`config.mk`:
```
export PLATFORM = asap7
export DESIGN_NAME = ed_square_unit
export DESIGN_NICKNAME = d
export VERILOG_FILES = /design/src/rtl/ed_square_unit.sv
export SDC_FILE = /design/constraint.sdc
export NUM_CORES = 2
export LEC_CHECK = 0
export BUFFER_PORTS_ARGS = -buffer_cell BUFx2_ASAP7_75t_R
export CAP_MARGIN = 20
export CORE_ASPECT_RATIO = 0.6
export CORE_MARGIN = 1.5
export CORE_UTILIZATION = 50
export CORNER = BC
export CTS_CLUSTER_SIZE = 30
export DETAILED_ROUTE_END_ITERATION = 10
export HOLD_SLACK_MARGIN = 3.0
export PLACE_DENSITY = 0.73
export SETUP_SLACK_MARGIN = 20.0
export SYNTH_ARGS = -nofsm -noshare
export SYNTH_HDL_FRONTEND = slang
export SYNTH_SLANG_ARGS = --single-unit
```
`constraint.sdc`:
```
# times in ps, capacitances in fF
create_clock -name clk -period 1094 [get_ports clk]
set_clock_uncertainty 5 [all_clocks]
set_input_delay 164.1 -clock clk [delete_from_list [all_inputs] [get_ports clk]]
set_output_delay 164.1 -clock clk [all_outputs]
set_load 2 [all_outputs]
```
`src/rtl/ed_square_unit.sv`:
```
// Purpose: integer Euclidean distance (floor sqrt of sum of squared diffs) and its square for one GAM node.
// Latency: result pulse on out_valid ROOT_W+2 edges after accept (sum edge, ROOT_W root edges, output edge).
// Backpressure: in_ready low while busy; in_valid ignored then; a new pair may be accepted in the DONE cycle.
module ed_square_unit #(
    parameter int DIM    = 8,
    parameter int ELEM_W = 8,
    parameter int SUM_W  = 2*ELEM_W + $clog2(DIM),
    parameter int ROOT_W = (SUM_W+1)/2
) (
    input  logic                    clk,
    input  logic                    rst_n,
    input  logic                    in_valid,
    output logic                    in_ready,
    input  logic [DIM*ELEM_W-1:0]   x,
    input  logic [DIM*ELEM_W-1:0]   w,
    output logic                    out_valid,
    output logic [31:0]             ed,
    output logic [63:0]             ed_square
);

    localparam int RAD_W = 2*ROOT_W;
    localparam int CNT_W = (ROOT_W > 1) ? $clog2(ROOT_W) : 1;

    typedef enum logic [1:0] {
        S_IDLE,
        S_ROOT,
        S_FIN,
        S_DONE
    } state_t;

    state_t              state_q, state_d;
    logic [CNT_W-1:0]    cnt_q, cnt_d;
    logic [RAD_W-1:0]    rad_q, rad_d;      // radicand, consumed two bits per step from the top
    logic [ROOT_W-1:0]   rem_q, rem_d;      // partial remainder
    logic [ROOT_W-1:0]   root_q, root_d;    // partial root, grows one bit per step
    logic [ROOT_W-1:0]   ed_q, ed_d;
    logic [RAD_W-1:0]    ed_sq_q, ed_sq_d;
    logic                in_ready_q, in_ready_d;
    logic                out_valid_q, out_valid_d;
    logic                armed_q, armed_d;  // blocks an accept on the first edge after reset release

    logic [SUM_W-1:0]    sum_d;
    logic [ROOT_W+1:0]   rem_shift;
    logic [ROOT_W+1:0]   trial;
    logic                take;
    logic                accept;

    // Square of |a-b|; the absolute difference stays at element width.
    function automatic logic [SUM_W-1:0] sq_diff(input logic [ELEM_W-1:0] a, input logic [ELEM_W-1:0] b);
        logic [ELEM_W-1:0] d;
        d = (a >= b) ? (a - b) : (b - a);
        return SUM_W'(d) * SUM_W'(d);
    endfunction

    assign accept = in_valid && in_ready_q && armed_q;

    // Sum of squared element differences, captured on the accept edge.
    always_comb begin
        sum_d = '0;
        for (int i = 0; i < DIM; i++) begin
            sum_d = sum_d + sq_diff(x[i*ELEM_W +: ELEM_W], w[i*ELEM_W +: ELEM_W]);
        end
    end

    // One restoring square-root step: bring down two radicand bits, try subtracting 4*root+1.
    always_comb begin
        rem_shift = {rem_q, rad_q[RAD_W-1 -: 2]};
        trial     = {root_q, 2'b01};
        take      = (rem_shift >= trial);
    end

    // Next-state and datapath control.
    always_comb begin
        state_d     = state_q;
        cnt_d       = cnt_q;
        rad_d       = rad_q;
        rem_d       = rem_q;
        root_d      = root_q;
        ed_d        = ed_q;
        ed_sq_d     = ed_sq_q;
        in_ready_d  = in_ready_q;
        out_valid_d = 1'b0;
        armed_d     = 1'b1;
        case (state_q)
            S_IDLE, S_DONE: begin
                if (accept) begin
                    state_d    = S_ROOT;
                    rad_d      = RAD_W'(sum_d);
                    rem_d      = '0;
                    root_d     = '0;
                    cnt_d      = '0;
                    in_ready_d = 1'b0;
                end else begin
                    state_d    = S_IDLE;
                end
            end
            S_ROOT: begin
                rad_d  = {rad_q[RAD_W-3:0], 2'b00};
                rem_d  = take ? ROOT_W'(rem_shift - trial) : rem_shift[ROOT_W-1:0];
                root_d = {root_q[ROOT_W-2:0], take};
                cnt_d  = cnt_q + 1'b1;
                if (cnt_q == CNT_W'(ROOT_W-1)) begin
                    state_d = S_FIN;
                end
            end
            S_FIN: begin
                ed_d        = root_q;
                ed_sq_d     = RAD_W'(root_q) * RAD_W'(root_q);
                out_valid_d = 1'b1;
                in_ready_d  = 1'b1;
                state_d     = S_DONE;
            end
            default: begin
                state_d = S_IDLE;
            end
        endcase
    end

    // State and output registers; reset aborts any computation in flight.
    always_ff @(posedge clk or negedge rst_n) begin
        if (!rst_n) begin
            state_q     <= S_IDLE;
            cnt_q       <= '0;
            rad_q       <= '0;
            rem_q       <= '0;
            root_q      <= '0;
            ed_q        <= '0;
            ed_sq_q     <= '0;
            in_ready_q  <= 1'b1;
            out_valid_q <= 1'b0;
            armed_q     <= 1'b0;
        end else begin
            state_q     <= state_d;
            cnt_q       <= cnt_d;
            rad_q       <= rad_d;
            rem_q       <= rem_d;
            root_q      <= root_d;
            ed_q        <= ed_d;
            ed_sq_q     <= ed_sq_d;
            in_ready_q  <= in_ready_d;
            out_valid_q <= out_valid_d;
            armed_q     <= armed_d;
        end
    end

    assign in_ready  = in_ready_q;
    assign out_valid = out_valid_q;
    assign ed        = 32'(ed_q);
    assign ed_square = 64'(ed_sq_q);

endmodule

```
==> flow_summary_export.csv <==
group,metric,value,unit
outcome,status,"finished, final reports clean",
global_route,grt_pass1_vias,24400,
sta,relSlewSlack,39.9,%
critical_path,critPathSlowestCell,"FAx1",
clock_network,cts_buffers,9,
yosys,yosysTopAreaCellShare,20.3,%
clock_network,clockBufferDepth,2,
global_route,grt_max_degree,53,
clock_network,clk_latency,42,ps
cells_and_area,area_growth,13.1,%
global_route,grt_pass1_wl,11900,um
yosys,ys_ff_latch,77,
die,dieArea,887,sq um
die,die_x,37.5,um
critical_path,path_class,"primary input to register",
critical_path,critPathLaunchType,"primary input",
yosys,synth_cell_type_count,50,
drt,ant_nets,0,
critical_path,critPathMaxStageDelay,43,ps
yosys,synth.cell_area,356,sq um
drt,wl_m4,1210,um
critical_path,critical_path.top_delay_family,"adder cells",
yosys,synthesis.instances,3212,
yosys,synth_compound_area_share,14.7,%
placement,port_buffers,161,
placement,dp.cells,3889,
yosys,ys_warn_count,1,
drt,drcViolationCount,0,
drt,via_per_inst,6.80,
sta,worst_pin_slew,192,ps
yosys,yosys_most_used_dff,"DFFASRHQNx1",
yosys,synth_xor_area_share,17.0,%
drt,drt_iter0_markers,612,
drt,wl_m2,2850,um
drt,vias,26700,
cells_and_area,fin_util,57.0,%
global_route,grt.overflow.total,0,
placement,dp_hpwl,6620,um
sta,final_hold_viol_count,0,
die,initial_core_util,50.4,%
yosys,synth.yosys.seq_area_share,8.19,%
yosys,synth.area.top_cells,"FAx1 (20%), XNOR2x2 (11%), INVx1 (10%)",
clock_network,clkTransAtPathRegs,13,ps
sta,final-setup-viol-count,0,
clock_network,cts_tree,"done",
die,core,707,sq um
yosys,yosys.area_share.simple,20.5,%
cells_and_area,layout-drive-gt1-share,42.5,%
yosys,async_flop_share,100,%
sta,drv_slew,0,
critical_path,cp_common_cell,"FAx1",
critical_path,crit_fanout,7,
placement,gp_congestion,0.637,
die,placementRows,76,
sta,rsz0062_at_grt,"true",
clock_network,root_buffer,"BUFx8",
sta,finalCritPeriodShare,99.2,%
sta,setup_tns,0,ps
cells_and_area,diodes,0,
clock_network,htree_levels,3,
critical_path,endpoint_kind,"register",
yosys,synth_most_common_cell,"INVx1",
sta,period_needed,1085,ps
yosys,synth_fa_ha_area_share,25.7,%
drt,wl_m3,3100,um
yosys,synth_comb_area_leader,"adder cells",
yosys,ys_top_cells_by_count,"INVx1 (825), FAx1 (355), AND2x2 (267)",
yosys,synth_top_area_cell,"FAx1",
yosys,syn_avg_cell_area,0.111,sq um
job,drv_cap,0,
critical_path,crit_arrival,1105,ps
die,ios,229,
sta,max_freq,0.921,GHz
critical_path,critPathRequiredTime,1114,ps
min_path,min_path_type,"register to register",
drt,firstDrtPassIters,4,
cells_and_area,finalNonFillerCells,3921,
die,fp.dieH,23.7,um
critical_path,cp.buffers_inverters,10,
drt,wl_per_cell,1.87,um
cells_and_area,fin_nets,4211,
drt,routed_wl,7340,um
global_route,grt.total_usage,9.98,%
clock_network,cts_sinks,77,
[cells in the final DEF, fill, tap and decap left out, types with 6 or more instances in the layout]
cell and count:
OAI21x1 26, XNOR2x2 254, OA222x2 16, XOR2x2 106, AO32x1 24, MAJx2 147
NOR3x1 6, AO21x1 122, DFFASRHQNx1 77, TIEHIx1 78, AOI211x1 6, TIELOx1 67
XNOR2x1 13, INVx1 822, OR3x1 56, AOI21x1 25, NOR2x1 122, NAND3x1 8
OA21x2 95, OAI22x1 26, BUFx8 11, BUFx6f 7, AO221x1 14, OR2x2 72
NAND2x1 156, FAx1 355, AND3x1 89, AND4x1 15, BUFx2 159, OR4x1 14
AO31x2 7, OA22x2 8, OA31x2 16, OA211x2 30, AOI22x1 7, BUFx3 364
AND2x2 267
[through the flow]
stage	setup slack [ps]	cell area, sq um	hold WS [ps]
global route	-27.3	403	34.7
finish	8.77	403	33.6
global placement	-78.9	399	32.8
floorplan	-32.9	363	31.5
detailed placement	-92.2	399	33.0
CTS	-1.73	402	33.6
[what timing repair did]
item | CTS | global route
pin swaps | 28 | 39
hold buffers | 0 | 0
setup buffers | 8 | 8
setup endpoints to repair | 7 | 7
gates resized for setup | 9 | 3
[logic make-up after synthesis]
kind of cell               after synthesis
and+or+nand+nor                        815
DFF                                     77
xor gates and xnor gates               377
other                                    2
adders and majority gates              502
AOI/OAI and AO/OA                      439
buffers and inverters                 1000
[layer usage]
layer	track usage [%]	share of wire (%)
M2	27.8	39
M6	0	0.041
M3	17.0	42
M5	1.29	2.4
M4	3.24	16
M7	0	0
[registers in the layout, indices dropped and copies added, names as in the netlist]
register   count
in_ready       1
rad_q         20
cnt_q          4
rem_q         10
armed_q        1
root_q        10
state_q        2
ed_sq_q       18
out_valid      1
ed_q          10
[path summary, 6_finish.rpt]
check,start,to,slack [ps],cells past startpoint
worst max-delay path,w[8],rad_q[18],9,44
worst min-delay path,rad_q[1],rad_q[1],34,1
worst max register to register,root_q[2],ed_sq_q[17],335,22
worst min register to register,rad_q[1],rad_q[1],34,1
max in group asynchronous,rst_n,in_ready,826,2
min in group asynchronous,rst_n,ed_q[4],123,1
[cell type report]
| type | count | area [sq um] |
|---|---|---|
| fillers | 3823 | 304 |
| multi-input cells | 2133 | 278 |
| repair buffers | 533 | 45.0 |
| inverters | 826 | 36.3 |
| flip-flops and latches | 77 | 29.2 |
| tie cells | 145 | 6.34 |
| well taps | 191 | 5.57 |
| clock buffers | 12 | 2.16 |
| clock inverters | 4 | 0.350 |
Power is left out: the tool's default activity adds up to more than one toggle a clock period on the data nets, which glitch-free logic cannot reach.
